File: src/rtl/uart_pkg.sv
// rtl/uart_pkg.sv - shared types and constants for the oversampled UART blocks
package uart_pkg;

    typedef enum logic [1:0] {
        PAR_NONE = 2'b00,
        PAR_EVEN = 2'b01,
        PAR_ODD  = 2'b10,
        PAR_RSVD = 2'b11
    } parity_mode_t;

    typedef enum logic [2:0] {
        IDLE     = 3'd0,
        START    = 3'd1,
        DATA     = 3'd2,
        PARITY   = 3'd3,
        STOP     = 3'd4,
        BRK_WAIT = 3'd5
    } rx_state_t;

    // Bit positions inside Rx_Error; the downstream FIFO/BIST logic depends on them.
    localparam int ERR_BREAK  = 0;
    localparam int ERR_PARITY = 1;
    localparam int ERR_FRAME  = 2;

    function automatic logic maj3(input logic a, input logic b, input logic c);
        return (a & b) | (a & c) | (b & c);
    endfunction

endpackage

File: src/rtl/uart_baud_tick.sv
// rtl/uart_baud_tick.sv - oversample tick generator, one pulse every TICK_DIV clocks
module uart_baud_tick #(
    parameter int TICK_DIV = 10
) (
    input  logic clk_i,
    input  logic rst_i,
    input  logic restart_i,
    output logic tick_o
);

    localparam int CW = (TICK_DIV > 1) ? $clog2(TICK_DIV) : 1;
    localparam logic [CW-1:0] CNT_LAST = CW'(TICK_DIV - 1);

    logic [CW-1:0] cnt_q;
    logic [CW-1:0] cnt_d;
    logic          wrap;

    always_comb begin
        wrap  = (cnt_q == CNT_LAST);
        cnt_d = cnt_q + 1'b1;
        if (restart_i || wrap) begin
            cnt_d = '0;
        end
    end

    // A restart realigns the phase, so the wrap in that cycle is not a tick.
    assign tick_o = wrap & ~restart_i;

    always_ff @(posedge clk_i or posedge rst_i) begin
        if (rst_i) begin
            cnt_q <= '0;
        end else begin
            cnt_q <= cnt_d;
        end
    end

endmodule

File: src/rtl/uart_rx_os.sv
// rtl/uart_rx_os.sv - 16x oversampled UART receiver with majority vote and holding register
module uart_rx_os
    import uart_pkg::*;
#(
    parameter int SYSCLK_RATE = 100000000,
    parameter int BAUD_RATE   = 9600,
    parameter int OVERSAMPLE  = 16,
    parameter int DATA_BITS   = 8
) (
    input  logic                 Clk,
    input  logic                 Rst,
    input  logic                 Rx,
    input  logic [1:0]           Parity_Mode,
    input  logic                 Stop_Sel,
    output logic [DATA_BITS-1:0] Data_Out,
    output logic                 Data_Valid,
    input  logic                 Data_Ready,
    output logic [2:0]           Rx_Error,
    output logic                 Overrun,
    output logic                 RTS,
    output logic                 Busy
);

    localparam int TICK_DIV = SYSCLK_RATE / (BAUD_RATE * OVERSAMPLE);
    localparam int SCW      = $clog2(OVERSAMPLE);
    localparam int BCW      = $clog2(DATA_BITS + 1);

    localparam logic [SCW-1:0] SC_S0   = SCW'(OVERSAMPLE / 2 - 1);
    localparam logic [SCW-1:0] SC_S1   = SCW'(OVERSAMPLE / 2);
    localparam logic [SCW-1:0] SC_S2   = SCW'(OVERSAMPLE / 2 + 1);
    localparam logic [SCW-1:0] SC_LAST = SCW'(OVERSAMPLE - 1);
    localparam logic [BCW-1:0] BC_LAST = BCW'(DATA_BITS);

    generate
        if (TICK_DIV < 2) begin : g_bad_div
            $error("uart_rx_os: TICK_DIV must be at least 2");
        end
        if ((OVERSAMPLE < 8) || (OVERSAMPLE % 2 != 0)) begin : g_bad_os
            $error("uart_rx_os: OVERSAMPLE must be even and at least 8");
        end
        if ((DATA_BITS < 5) || (DATA_BITS > 9)) begin : g_bad_db
            $error("uart_rx_os: DATA_BITS must be 5..9");
        end
    endgenerate

    logic       rx_meta_q;
    logic       rxs_q;
    logic       rxs_prev_q;
    logic [1:0] settle_q;

    logic       tick;
    logic       restart;
    logic       start_edge;

    rx_state_t            state_q,    state_d;
    logic [SCW-1:0]       sc_q,       sc_d;
    logic [BCW-1:0]       bit_cnt_q,  bit_cnt_d;
    logic [DATA_BITS-1:0] shift_q,    shift_d;
    logic                 s0_q,       s0_d;
    logic                 s1_q,       s1_d;
    parity_mode_t         mode_q,     mode_d;
    logic                 stop2_q,    stop2_d;
    logic                 stop_idx_q, stop_idx_d;
    logic                 par_bit_q,  par_bit_d;
    logic                 par_err_q,  par_err_d;
    logic                 frm_err_q,  frm_err_d;

    logic                 commit_q,   commit_d;
    logic [DATA_BITS-1:0] cmt_data_q, cmt_data_d;
    logic [2:0]           cmt_err_q,  cmt_err_d;

    logic [DATA_BITS-1:0] data_out_q, data_out_d;
    logic [2:0]           err_q,      err_d;
    logic                 valid_q,    valid_d;
    logic                 overrun_q,  overrun_d;
    logic                 rts_q,      rts_d;

    logic samp_lo;
    logic samp_mid;
    logic samp_hi;
    logic wrap;
    logic maj;
    logic has_par;
    logic brk;
    logic frm;
    logic accept;

    // The settle count hides the reset-value-to-line transition of the synchroniser,
    // so a line that is already low at reset release does not look like a start edge.
    always_ff @(posedge Clk or posedge Rst) begin
        if (Rst) begin
            rx_meta_q  <= 1'b1;
            rxs_q      <= 1'b1;
            rxs_prev_q <= 1'b1;
            settle_q   <= 2'd0;
        end else begin
            rx_meta_q  <= Rx;
            rxs_q      <= rx_meta_q;
            rxs_prev_q <= rxs_q;
            if (settle_q != 2'd3) begin
                settle_q <= settle_q + 2'd1;
            end
        end
    end

    assign start_edge = (settle_q == 2'd3) & rxs_prev_q & ~rxs_q;
    assign restart    = (state_q == IDLE) & start_edge;

    uart_baud_tick #(
        .TICK_DIV (TICK_DIV)
    ) u_tick (
        .clk_i     (Clk),
        .rst_i     (Rst),
        .restart_i (restart),
        .tick_o    (tick)
    );

    assign samp_lo  = tick & (sc_q == SC_S0);
    assign samp_mid = tick & (sc_q == SC_S1);
    assign samp_hi  = tick & (sc_q == SC_S2);
    assign wrap     = tick & (sc_q == SC_LAST);
    assign maj      = maj3(s0_q, s1_q, rxs_q);
    assign has_par  = (mode_q == PAR_EVEN) || (mode_q == PAR_ODD);

    always_comb begin
        state_d    = state_q;
        sc_d       = sc_q;
        bit_cnt_d  = bit_cnt_q;
        shift_d    = shift_q;
        s0_d       = s0_q;
        s1_d       = s1_q;
        mode_d     = mode_q;
        stop2_d    = stop2_q;
        stop_idx_d = stop_idx_q;
        par_bit_d  = par_bit_q;
        par_err_d  = par_err_q;
        frm_err_d  = frm_err_q;
        commit_d   = 1'b0;
        cmt_data_d = cmt_data_q;
        cmt_err_d  = cmt_err_q;
        brk        = 1'b0;
        frm        = frm_err_q;

        if (tick) begin
            sc_d = (sc_q == SC_LAST) ? '0 : sc_q + 1'b1;
        end
        if (samp_lo) begin
            s0_d = rxs_q;
        end
        if (samp_mid) begin
            s1_d = rxs_q;
        end

        case (state_q)
            IDLE: begin
                sc_d = '0;
                if (start_edge) begin
                    state_d    = START;
                    mode_d     = parity_mode_t'(Parity_Mode);
                    stop2_d    = Stop_Sel;
                    bit_cnt_d  = '0;
                    shift_d    = '0;
                    stop_idx_d = 1'b0;
                    par_bit_d  = 1'b0;
                    par_err_d  = 1'b0;
                    frm_err_d  = 1'b0;
                end
            end
            START: begin
                if (samp_hi && maj) begin
                    state_d = IDLE;
                end else if (wrap) begin
                    state_d = DATA;
                end
            end
            DATA: begin
                if (samp_hi) begin
                    shift_d   = {maj, shift_q[DATA_BITS-1:1]};
                    bit_cnt_d = bit_cnt_q + 1'b1;
                end
                if (wrap && (bit_cnt_q == BC_LAST)) begin
                    state_d = has_par ? PARITY : STOP;
                end
            end
            PARITY: begin
                if (samp_hi) begin
                    par_bit_d = maj;
                    par_err_d = (^shift_q) ^ maj ^ (mode_q == PAR_ODD);
                end
                if (wrap) begin
                    state_d = STOP;
                end
            end
            STOP: begin
                if (samp_hi) begin
                    frm = frm_err_q | ~maj;
                    brk = ~maj & ~stop_idx_q & (shift_q == '0) & ~(has_par & par_bit_q);
                    if (brk) begin
                        commit_d              = 1'b1;
                        cmt_data_d            = shift_q;
                        cmt_err_d             = 3'b000;
                        cmt_err_d[ERR_BREAK]  = 1'b1;
                        cmt_err_d[ERR_FRAME]  = 1'b1;
                        state_d               = BRK_WAIT;
                    end else if (stop_idx_q == stop2_q) begin
                        commit_d              = 1'b1;
                        cmt_data_d            = shift_q;
                        cmt_err_d             = 3'b000;
                        cmt_err_d[ERR_FRAME]  = frm;
                        cmt_err_d[ERR_PARITY] = par_err_q;
                        state_d               = IDLE;
                    end else begin
                        frm_err_d  = frm;
                        stop_idx_d = 1'b1;
                    end
                end
            end
            BRK_WAIT: begin
                sc_d = '0;
                if (rxs_q) begin
                    state_d = IDLE;
                end
            end
            default: begin
                state_d = IDLE;
            end
        endcase
    end

    assign accept = valid_q & Data_Ready;

    // Accept and commit in one cycle behave as accept-then-load, so no overrun.
    always_comb begin
        data_out_d = data_out_q;
        err_d      = err_q;
        valid_d    = valid_q;
        overrun_d  = overrun_q;
        if (commit_q) begin
            if (!valid_q || accept) begin
                data_out_d = cmt_data_q;
                err_d      = cmt_err_q;
                valid_d    = 1'b1;
                if (accept) begin
                    overrun_d = 1'b0;
                end
            end else begin
                overrun_d = 1'b1;
            end
        end else if (accept) begin
            valid_d   = 1'b0;
            overrun_d = 1'b0;
        end
        rts_d = ~valid_d;
    end

    always_ff @(posedge Clk or posedge Rst) begin
        if (Rst) begin
            state_q    <= IDLE;
            sc_q       <= '0;
            bit_cnt_q  <= '0;
            shift_q    <= '0;
            s0_q       <= 1'b0;
            s1_q       <= 1'b0;
            mode_q     <= PAR_NONE;
            stop2_q    <= 1'b0;
            stop_idx_q <= 1'b0;
            par_bit_q  <= 1'b0;
            par_err_q  <= 1'b0;
            frm_err_q  <= 1'b0;
            commit_q   <= 1'b0;
            cmt_data_q <= '0;
            cmt_err_q  <= '0;
            data_out_q <= '0;
            err_q      <= '0;
            valid_q    <= 1'b0;
            overrun_q  <= 1'b0;
            rts_q      <= 1'b1;
        end else begin
            state_q    <= state_d;
            sc_q       <= sc_d;
            bit_cnt_q  <= bit_cnt_d;
            shift_q    <= shift_d;
            s0_q       <= s0_d;
            s1_q       <= s1_d;
            mode_q     <= mode_d;
            stop2_q    <= stop2_d;
            stop_idx_q <= stop_idx_d;
            par_bit_q  <= par_bit_d;
            par_err_q  <= par_err_d;
            frm_err_q  <= frm_err_d;
            commit_q   <= commit_d;
            cmt_data_q <= cmt_data_d;
            cmt_err_q  <= cmt_err_d;
            data_out_q <= data_out_d;
            err_q      <= err_d;
            valid_q    <= valid_d;
            overrun_q  <= overrun_d;
            rts_q      <= rts_d;
        end
    end

    assign Data_Out   = data_out_q;
    assign Data_Valid = valid_q;
    assign Rx_Error   = err_q;
    assign Overrun    = overrun_q;
    assign RTS        = rts_q;
    assign Busy       = (state_q != IDLE);

endmodule

File: config.mk
export PLATFORM = asap7
export DESIGN_NAME = uart_rx_os
export DESIGN_NICKNAME = d
export VERILOG_FILES = /design/src/rtl/uart_pkg.sv /design/src/rtl/uart_baud_tick.sv /design/src/rtl/uart_rx_os.sv
export SDC_FILE = /design/constraint.sdc
export NUM_CORES = 1
export LEC_CHECK = 0
export BUFFER_PORTS_ARGS = -buffer_cell BUFx2_ASAP7_75t_R
export CORE_ASPECT_RATIO = 0.7
export CORE_MARGIN = 1
export CORE_UTILIZATION = 55
export CORNER = WC
export CTS_BUF_LIST = BUFx8_ASAP7_75t_R
export DETAILED_ROUTE_END_ITERATION = 16
export HOLD_SLACK_MARGIN = 6.0
export PLACE_DENSITY = 0.78
export SETUP_SLACK_MARGIN = 40.0
export SLEW_MARGIN = 20
export SYNTH_ARGS = -nofsm -noshare
export SYNTH_HDL_FRONTEND = slang
export SYNTH_SLANG_ARGS = --single-unit
File: constraint.sdc
# times in ps, capacitances in fF
create_clock -name Clk -period 468 [get_ports Clk]
set_input_delay 93.6 -clock Clk [delete_from_list [all_inputs] [get_ports Clk]]
set_output_delay 93.6 -clock Clk [all_outputs]
set_load 5 [all_outputs]
==> key figures, run 1 <==
Run status
  – Status: finished, violations left
  – Failing checks: negative setup slack

Critical path
  – CP max-delay cell: OR5x1
  – Most frequent CP cell: OR3x1
  – Startpoint Class: flip-flop
  – CP Capture Type: flip-flop
  – WP data arrival: 518 ps
  – Crit path cell chain: NAND2x1, OR3x1, OR3x1, OR5x1, OR4x1, XNOR2x1, AND2x4
  – Critical Path RT: 514 ps
  – Critical path fanouts, max: 3
  – CP Class: reg2reg
  – Worst stage delay on the critical path: 92 ps

Detailed routing
  – Wire per inst: 1.607 µm
  – Drt first pass iters: 2
  – Vias: 3406
  – Routed Antenna Nets: 0
  – Vias per cell: 6.307
  – Detailed Route WL: 868 µm
  – Drt initial violations: 84
  – DRC Markers: 0

Floorplanning
  – Die height: 10.00 µm
  – Initial Util: 0.5641
  – Die width: 13.43 µm
  – Core Box Area: 89.22 µm²
  – I/O pins: 22
  – Row count: 29
  – Die area: 134.4 µm²

Pwr
  – Max IR drop VDD: 1.794 mV
  – Pwr dens: 6189 nW/µm²
  – P_leak: 696.2 nW
  – Total power: 0.3900 mW

Finish
  – Diodes inserted: 0
  – Fraction of layout cells with a size suffix above 1: 0.3506
  – Final Util: 0.7063
  – Final nets: 484
  – # fillers: 450
  – Most frequent cells in the layout: DFFASRHQNx1 (69), TIEHIx1 (69), BUFx2 (69)
  – Post-route insts no fill: 540
  – Area growth from synthesis to layout: 25.20%

Clocking
  – Clock transition at the registers of the reported paths: 22 ps
  – CTS Sinks: 69
  – CTS Buf Count: 9
  – CTS tree: built
  – Worst skew pair latency: 76 ps
  – H-tree level count: 3
  – Clock buffer depth: 2
  – Root Driver: BUFx8
  – Post-CTS Hold Buffers: 0

Timing
  – Hold slack: 17.66 ps
  – Fin crit period: 472.0 ps
  – Final critical-path setup slack: -3.971 ps
  – Max-slew violation count: 0
  – Slew headroom: 0.5488
  – Final Hold Viols: 0
  – Achievable frequency: 2.119 GHz
  – RSZ-0062 raised after global routing: yes
  – Fin Clk Skew: 4.646 ps
  – Endpoints failing setup: 1
  – Worst-Margin Slew: 144.4 ps
  – Final Cycle Share: 1.008

Place
  – Buffers on Ports: 21
  – Final HPWL from detailed placement: 665.5 µm
  – DP Worst Slack: -1.816 ps
  – Cells after DPL: 508
  – RePlAce Congestion: 0.5459

GRT
  – Vias in the first global route: 3151
  – Largest net degree at the start of global routing: 33
  – Overall routing resource usage: 0.08498
  – Congestion Overflow GR: 0
  – First-pass GRT wire length: 1440 µm

Yosys
  – Avg Inst Size Synth: 0.1539 µm²
  – Synthesized flop and latch total: 69
  – Cell area after synthesis: 50.33 µm²
  – Register area share after synthesis: 0.5197
  – YS warnings: 1
  – Yosys cell types: 32
  – Post-Syn Instances: 327

Flow run
  – Max-Cap Viols: 0

Worst hold path
  – Worst hold path class: in2reg
## cell type report
type                       instances  area (µm²)  share of cell area
clock buffer                      10       1.750             0.02776
timing repair buffer              83       6.517              0.1034
clock inverter                     6      0.4520            0.007173
inverter                          40       1.837             0.02915
tie                               69       3.018             0.04789
tap                               58       1.691             0.02684
sequential                        69       26.16              0.4151
multi-input combinational        205       21.59              0.3427
## where the power goes
part	leakage (nW)	internal (mW)	total (mW)	switching, mW
clock	39.7	0.0605	0.111	0.0507
combinational	511	0.0779	0.153	0.0748
sequential	146	0.117	0.126	0.00855
total	696	0.255	0.390	0.134
## cells by family (layout without fill, tap and decap cells)
kind of cell	after synthesis	in the layout	synth area share
AND/OR/NAND/NOR	119	119	0.2196
AO/OA/AOI/OAI	68	68	0.1454
buffers and inverters	52	139	0.05736
flip-flops	69	69	0.5197
XOR/XNOR	17	17	0.05446
other	1	69	0.0008691
adder cells (fa/ha/maj)	1	1	0.002607
## metal layers
| layer | global-route usage | vias to the layer above | routed length [µm] |
|---|---|---|---|
| M5 | 0.02038 | 0 | 12 |
| M1 | - | 1322 | - |
| M7 | 0 | - | 0 |
| M6 | 0 | 0 | 0 |
| M4 | 0.03735 | 12 | 101 |
| M3 | 0.1575 | 208 | 410 |
| M2 | 0.2035 | 1864 | 345 |
## cells in the mapped netlist (all sizes together)
cell	number	area share
XOR2	3	0.0096
TIEHI	1	0.00087
INV	40	0.035
OR4	5	0.010
AND4	2	0.0041
NOR2	5	0.0087
OA211	1	0.0023
AO32	2	0.0046
NAND2	31	0.054
OAI21	17	0.039
AOI21	11	0.025
OR3	23	0.040
BUF	12	0.022
AO221	1	0.0029
AND3	23	0.040
DFFASRHQN	69	0.52
AO22	1	0.0026
AO21	10	0.017
XNOR2	14	0.045
OA21	25	0.051
AND2	14	0.025
OR5	5	0.012
NOR3	1	0.0032
AND5	3	0.010
MAJ	1	0.0026
OR2	7	0.012
## through the flow
step                      setup TNS [ps]  instance area (µm²)
after global placement            -1.386                59.25
after detailed placement          -3.131                59.25
after global routing              -84.80                63.01
after CTS                              0                62.20
after floorplan                   -204.5                53.68
final                             -3.971                63.01
## critical path: cells and delay by family (launching register included)
kind | cells | cell delay, ps
xor+xnor | 1 | 24
simple gates | 6 | 325
flops | 1 | 91
## final timing paths
path | start | to | slack [ps] | cells after the start
max | u_tick.cnt_q[5]$_DFF_PP0_ | bit_cnt_q[3]$_DFFE_PP0P_ | -4 | 7
min | Rx | rx_meta_q$_DFF_PP1_ | 18 | 1
max in group asynchronous | Rst | shift_q[4]$_DFFE_PP0P_ | 296 | 3
min in group asynchronous | Rst | u_tick.cnt_q[7]$_DFF_PP0_ | 53 | 2
min reg2reg | rx_meta_q$_DFF_PP1_ | rxs_q$_DFF_PP1_ | 69 | 1
max reg2reg | u_tick.cnt_q[5]$_DFF_PP0_ | bit_cnt_q[3]$_DFFE_PP0P_ | -4 | 7
## timing repair
action | 4_1_cts | 5_1_grt
endpoints found under the hold margin | 0 | 0
setup buffers | 8 | 5
gates resized for setup | 8 | 5
pin swaps | 14 | 13
setup endpoints to repair | 34 | 35
## sequential cells by signal (all words and copies together) (netlist names), 4 cells and up
signal,flops
Data_Out,8
bit_cnt_q,4
sc_q,4
u_tick.cnt_q,10
shift_q,8
cmt_data_q,8
Note: power is estimated with default switching activity, not from simulation.
==> inputs of run 2 (changes only) <==
CORE_UTILIZATION = 56   (was 55)
PLACE_DENSITY = 0.79   (was 0.78)
REMOVE_ABC_BUFFERS = 1   (was unset)
==> run 2 against run 1 <==
Net effect:
- the run still ends with negative setup slack unresolved
- combinational power decreased by 3%
- register-to-register slack got worse by 10 ps
- clock power decreased by 5%
- power decreased by 2.5%
- critical path type unchanged
- largest cell class unchanged
- largest power group unchanged
- highest routed layer unchanged
==> key figures, run 2 (synthesis gave the netlist of run 1 again) <==
Detailed routing
  – M2 WL: 350 µm (+1.4%)
  – Detailed Route WL: 886 µm (+2.1%)
  – M3 routed WL: 416 µm (+1.5%)
  – M4 wire len: 105 µm (+4.0%)
  – Vias per cell: 6.472 (+2.6%)
  – Routed Antenna Nets: 0 (unchanged)
  – Vias: 3521 (+3.4%)
  – DRC Markers: 0 (unchanged)
  – Drt initial violations: 84 (unchanged)
  – Wire per inst: 1.629 µm (+1.3%)
  – Drt first pass iters: 3 (+1)

Critical path
  – Critical Path RT: 510 ps (-4 ps)
  – Worst stage delay on the critical path: 102 ps (+10 ps)
  – R2r setup slk: -14 ps (-10 ps)
  – Critical path fanouts, max: 5 (+2)
  – CP Capture Type: flip-flop
  – WP data arrival: 524 ps (+7 ps)
  – Crit path cell chain: NAND2x1, OR3x1, OR3x1, BUFx2, OR5x1, OR3x1, OAI21x1
  – Startpoint Class: flip-flop
  – Worst-case reg-to-reg path depth: 7 (unchanged)
  – CP max-delay cell: OR5x1
  – CP Class: reg2reg
  – Most frequent CP cell: OR3x1

Clocking
  – Clock buffer depth: 2 (unchanged)
  – Root Driver: BUFx8
  – Clock transition at the registers of the reported paths: 23 ps (about the same)
  – H-tree level count: 3 (unchanged)
  – CTS Buf Count: 9 (unchanged)
  – CTS Sinks: 69 (unchanged)
  – Worst skew pair latency: 75 ps (about the same)
  – CTS tree: built

Finish
  – Final Util: 0.7136 (+0.007254)
  – Final nets: 488 (+0.83%)
  – Most frequent cells in the layout: BUFx2 (75), DFFASRHQNx1 (69), TIEHIx1 (69)
  – Final Cell Area: 63.06 µm² (about the same)
  – # fillers: 463 (+2.9%)
  – Max reg flops: 10 (unchanged)
  – Reg with most FFs: u_tick.cnt_q
  – Most common cell after layout, fill and taps aside: BUFx2
  – Diodes inserted: 0 (unchanged)
  – Area growth from synthesis to layout: 25.29% (about the same)
  – Fraction of layout cells with a size suffix above 1: 0.3539 (+0.003287)

Floorplanning
  – Die width: 13.33 µm (-0.76%)
  – Initial Util: 0.5695 (+0.005401)
  – Row count: 29 (unchanged)
  – Die area: 132.4 µm² (-1.5%)
  – I/O pins: 22 (unchanged)
  – Core Box Area: 88.37 µm² (-0.95%)
  – Die height: 9.932 µm (-0.71%)

GRT
  – Overall routing resource usage: 0.08732 (+0.002345)
  – Vias in the first global route: 3165 (+0.44%)
  – Largest net degree at the start of global routing: 30 (-9.1%)
  – Congestion Overflow GR: 0 (unchanged)
  – First-pass GRT wire length: 1479 µm (+2.7%)

Timing
  – Max-slew violation count: 0 (unchanged)
  – Achievable frequency: 2.073 GHz (-2.2%)
  – Endpoints failing setup: 20 (+19)
  – Final critical-path setup slack: -14.40 ps (-10.43 ps)
  – Final Cycle Share: 1.031 (+0.02229)
  – RSZ-0062 raised after global routing: yes
  – Worst-Margin Slew: 140.2 ps (-4.188 ps)
  – Slew headroom: 0.5619 (+0.01309)
  – Fin Clk Skew: 3.796 ps (-0.8499 ps)
  – Fin crit period: 482.4 ps (+10.43 ps)
  – Setup TNS: -152.6 ps (-148.6 ps)
  – Final Hold Viols: 0 (unchanged)

Run status
  – Failing checks: negative setup slack
  – Status: finished, violations left

Place
  – Final HPWL from detailed placement: 679.9 µm (+2.2%)
  – DP Worst Slack: -13.21 ps (-11.39 ps)
  – RePlAce Congestion: 0.5365 (-1.7%)
  – Buffers on Ports: 21 (unchanged)
  – Placed Area: 59.68 µm² (+0.71%)

Pwr
  – P_leak: 697.5 nW (+0.19%)
  – Max IR drop VDD: 4.048 mV (+130%)
  – Pwr dens: 6029 nW/µm² (-2.6%)
  – Total power: 0.3802 mW (-2.5%)

Flow run
  – Max-Cap Viols: 0 (unchanged)

Worst hold path
  – Hold depth: 1 (unchanged)
  – Worst hold path class: in2reg
## run 2: changes by cell type in the layout (fill, tap and decap cells not counted), moves of 3 or more
cell	change
AND2x4	-3
BUFx3	-3
BUFx4f	-3
BUFx2	+6
AND2x2	+3
## run 2: per-stage QoR
step / instances / hold WS, ps
after detailed placement: 519 / 68.58
after CTS: 541 / 17.59
after floorplan: 383 / 67.23
final: 544 / 18.00
after global placement: 519 / 67.65
after global routing: 544 / 14.58
## run 2: final cells by class
type | instances | area [µm²] | area share
multi-input cells | 205 | 21.37 | 0.3390
well taps | 58 | 1.691 | 0.02682
repair inverters | 1 | 0.05832 | 0.0009249
clock inverters | 7 | 0.4957 | 0.007861
flip-flops and latches | 69 | 26.16 | 0.4148
clock buffers | 9 | 1.575 | 0.02497
inverters | 40 | 1.823 | 0.02890
repair buffers | 86 | 6.867 | 0.1089
tie cells | 69 | 3.018 | 0.04786
## run 2: path summary, 6_finish.rpt
kind	end	startpoint
min in group asynchronous	u_tick.cnt_q[9]$_DFF_PP0_	Rst
setup / recovery	cmt_err_q[1]$_DFFE_PP0P_	u_tick.cnt_q[5]$_DFF_PP0_
hold reg to reg	rxs_q$_DFF_PP1_	rx_meta_q$_DFF_PP1_
hold / removal	rx_meta_q$_DFF_PP1_	Rx
max in group asynchronous	Data_Out[6]$_DFFE_PP0P_	Rst
setup reg to reg	cmt_err_q[1]$_DFFE_PP0P_	u_tick.cnt_q[5]$_DFF_PP0_
## run 2: timing repair
| item | in CTS | in global routing |
|---|---|---|
| hold buffers | 0 | 0 |
| cloned | 0 | 1 |
| setup endpoints to repair | 36 | 36 |
| setup buffers | 6 | 2 |
| gates resized for setup | 13 | 3 |
| pin swaps | 15 | 8 |
## run 2: critical path, delay by kind of cell (launching register included)
family,cells,cell delay (ps)
compound gates,1,15
buf+inv,1,39
flops,1,95
simple gates,5,299
## run 2: routing by layer
layer,global-route usage,share of wire,vias to the layer above
M7,0,0,-
M3,0.1605,0.47,201
M1,-,-,1329
M2,0.2157,0.40,1969
M6,0,0,0
M5,0.02009,0.016,0
M4,0.03577,0.12,22
## run 2: report_power, final
part           internal [mW]  total [mW]  switching (mW)
clock                 0.0552       0.106          0.0511
combinational         0.0748       0.148          0.0728
sequential             0.117       0.126         0.00872
total                  0.247       0.380           0.133
==> inputs of run 3 (changes only) <==
MAX_ROUTING_LAYER = M5   (was unset)
==> run 3 against run 2 <==
Net effect:
- the run still ends with negative setup slack unresolved
- hold slack better by 0.93 ps
- combinational power barely moved
- clock power barely moved
- non-clock buffer count fell by 1
- critical path type unchanged
==> key figures, run 3 (synthesis gave the netlist of run 1 again) <==
GRT
  – Vias in the first global route: 3131 (-1.1%)
  – First-pass GRT wire length: 1481 µm (+0.14%)
  – Overall routing resource usage: 0.1142 (+0.02690)
  – Congestion Overflow GR: 0 (unchanged)
  – Largest net degree at the start of global routing: 30 (unchanged)

Detailed routing
  – Drt initial violations: 112 (+33%)
  – Routed Antenna Nets: 0 (unchanged)
  – Detailed Route WL: 897 µm (+1.2%)
  – Wire per inst: 1.652 µm (+1.4%)
  – Vias: 3480 (-1.2%)
  – Drt first pass iters: 5 (+2)
  – Vias per cell: 6.409 (-0.98%)
  – DRC Markers: 0 (unchanged)

Pwr
  – Clock network power share: 0.281 (about the same)
  – Sw Pwr: 0.1327 mW (about the same)
  – P_leak: 694.5 nW (-0.43%)
  – Comb power frac: 0.387 (-0.003)
  – Switching share of power: 0.3507 (+0.001880)
  – Sequential power share: 0.332 (about the same)
  – P_int: 0.2450 mW (-0.75%)
  – Pwr dens: 6016 nW/µm² (-0.23%)
  – Max IR drop VDD: 3.164 mV (-22%)

Critical path
  – Worst stage delay on the critical path: 109 ps (+7 ps)
  – Reg-to-reg endpoint: cmt_err_q[1]$_DFFE_PP0P_
  – CP Capture Type: flip-flop
  – Critical path fanouts, max: 6 (+1)
  – WP data arrival: 524 ps (about the same)
  – CP max-delay cell: OR5x2
  – CP Class: reg2reg
  – Startpoint Class: flip-flop
  – Worst R2R Start: mode_q[1]$_DFFE_PP0P_
  – Worst-case reg-to-reg path depth: 7 (unchanged)
  – R2r setup slk: -14 ps (about the same)
  – Crit path cell chain: XNOR2x2, OA21x2, AND5x2, NOR2x1, OR5x2, OR3x1, OAI21x1
  – Critical Path RT: 510 ps (about the same)

Clocking
  – Worst skew pair latency: 75 ps (about the same)
  – CTS Buf Count: 9 (unchanged)
  – CTS tree: built
  – Clock transition at the registers of the reported paths: 22 ps (about the same)
  – H-tree level count: 3 (unchanged)
  – CTS Sinks: 69 (unchanged)
  – Clock buffer depth: 2 (unchanged)
  – Root Driver: BUFx8
  – Post-CTS Hold Buffers: 0 (unchanged)

Worst hold path
  – Hold Crit Endpoint: rx_meta_q$_DFF_PP1_
  – Hold depth: 1 (unchanged)
  – HP Start: Rx
  – Worst hold path class: in2reg

Flow run
  – Max-Cap Viols: 0 (unchanged)

Finish
  – Area occupied by multi-input gates: 21.39 µm² (about the same)
  – Diodes inserted: 0 (unchanged)
  – Most common cell after layout, fill and taps aside: BUFx2
  – Most frequent cells in the layout: BUFx2 (74), DFFASRHQNx1 (69), TIEHIx1 (69)
  – Final Util: 0.7119 (-0.001650)
  – Reg with most FFs: u_tick.cnt_q
  – Final nets: 487 (-0.20%)
  – Area growth from synthesis to layout: 25.00%
  – Register Area: 26.16 µm² (unchanged)
  – # fillers: 459 (-0.86%)
  – Fraction of layout cells with a size suffix above 1: 0.3546 (+0.0007297)
  – Max reg flops: 10 (unchanged)

Timing
  – Slew headroom: 0.5599 (-0.001981)
  – Worst-Margin Slew: 140.8 ps (+0.6341 ps)
  – Final Hold Viols: 0 (unchanged)
  – Fin Clk Skew: 4.149 ps (+0.3528 ps)
  – Final critical-path setup slack: -13.73 ps (+0.6672 ps)
  – Hold slack: 18.93 ps (+0.9327 ps)
  – Endpoints failing setup: 13 (-35%)
  – Final Cycle Share: 1.029 (-0.001426)
  – Max-slew violation count: 0 (unchanged)
  – RSZ-0062 raised after global routing: yes
  – Fin crit period: 481.7 ps (-0.6672 ps)
  – Achievable frequency: 2.076 GHz (+0.14%)

Place
  – Final HPWL from detailed placement: 675 µm (-0.72%)
  – Buffers on Ports: 21 (unchanged)
  – RePlAce Congestion: 0.5898 (+9.9%)
  – DP Worst Slack: -13.21 ps (-0.001700 ps)

Floorplanning
  – Die area: 132.4 µm² (unchanged)
  – Initial Util: 0.5695 (unchanged)
  – I/O pins: 22 (unchanged)
  – Row count: 29 (unchanged)
  – Core Box Area: 88.37 µm² (unchanged)
  – Die height: 9.932 µm (unchanged)
  – Die width: 13.33 µm (unchanged)

Run status
  – Failing checks: negative setup slack
  – Status: finished, violations left
## run 3: layout make-up
type | count | area share
Tie cell | 69 | 0.04797
Sequential cell | 69 | 0.4158
Clock buffer | 9 | 0.02503
Inverter | 40 | 0.02897
Timing Repair inverter | 1 | 0.0009270
Multi-Input combinational cell | 205 | 0.3400
Timing Repair Buffer | 85 | 0.1066
Clock inverter | 7 | 0.007879
Tap cell | 58 | 0.02688
## run 3: through the flow
stage          area (µm²)  power [mW]  TNS [ps]  cells
5_1_grt             62.91      0.3913    -313.4    543
3_3_place_gp        59.68      0.2685    -70.35    519
2_1_floorplan       52.20      0.2392     -1880    383
6_report            62.91      0.3785    -66.88    543
4_1_cts             62.65      0.3770    -45.06    542
3_5_place_dp        59.68      0.2710    -114.3    519
## run 3: worst max-delay path, delay by kind of cell (launching register included)
kind	cells	cell delay (ps)
flip-flops	1	97
AND/OR/NAND/NOR	4	250
AO/OA/AOI/OAI	2	47
XOR/XNOR	1	54
## run 3: power by group through the flow
stage                     Clock (mW)  Combinational (mW)  Sequential (mW)
after detailed placement           0               0.144            0.127
final                          0.106               0.147            0.125
after global placement             0               0.141            0.127
after global routing           0.112               0.153            0.126
after CTS                      0.107               0.144            0.125
after floorplan                    0               0.103            0.136
## run 3: routing by layer
layer / GRT usage / wire length (µm)
M4: 0.03517 / 116
M7: - / 0
M2: 0.2255 / 355
M5: 0.01786 / 13
M3: 0.1555 / 411
M6: - / 0
## run 3: how the worst max path moves through the flow
stage                                    startpoint                        end  slack, ps  depth (start not counted)
after floorplan              state_q[0]$_DFFE_PP0P_  cmt_data_q[2]$_DFFE_PP0P_       -120                          6
after global placement       stop_idx_q$_DFFE_PP0P_   cmt_err_q[2]$_DFFE_PP0P_        -10                          8
after detailed placement     stop_idx_q$_DFFE_PP0P_   cmt_err_q[2]$_DFFE_PP0P_        -13                          8
after CTS                 u_tick.cnt_q[5]$_DFF_PP0_   bit_cnt_q[3]$_DFFE_PP0P_         -9                          7
after global routing          mode_q[1]$_DFFE_PP0P_   cmt_err_q[2]$_DFFE_PP0P_        -22                          8
final                         mode_q[1]$_DFFE_PP0P_   cmt_err_q[1]$_DFFE_PP0P_        -14                          7
## run 3: repair_timing
action | CTS | global route
setup endpoints to repair | 36 | 36
pin swaps | 15 | 7
resized for setup | 11 | 4
gates cloned | 1 | 1
setup buffers | 6 | 0
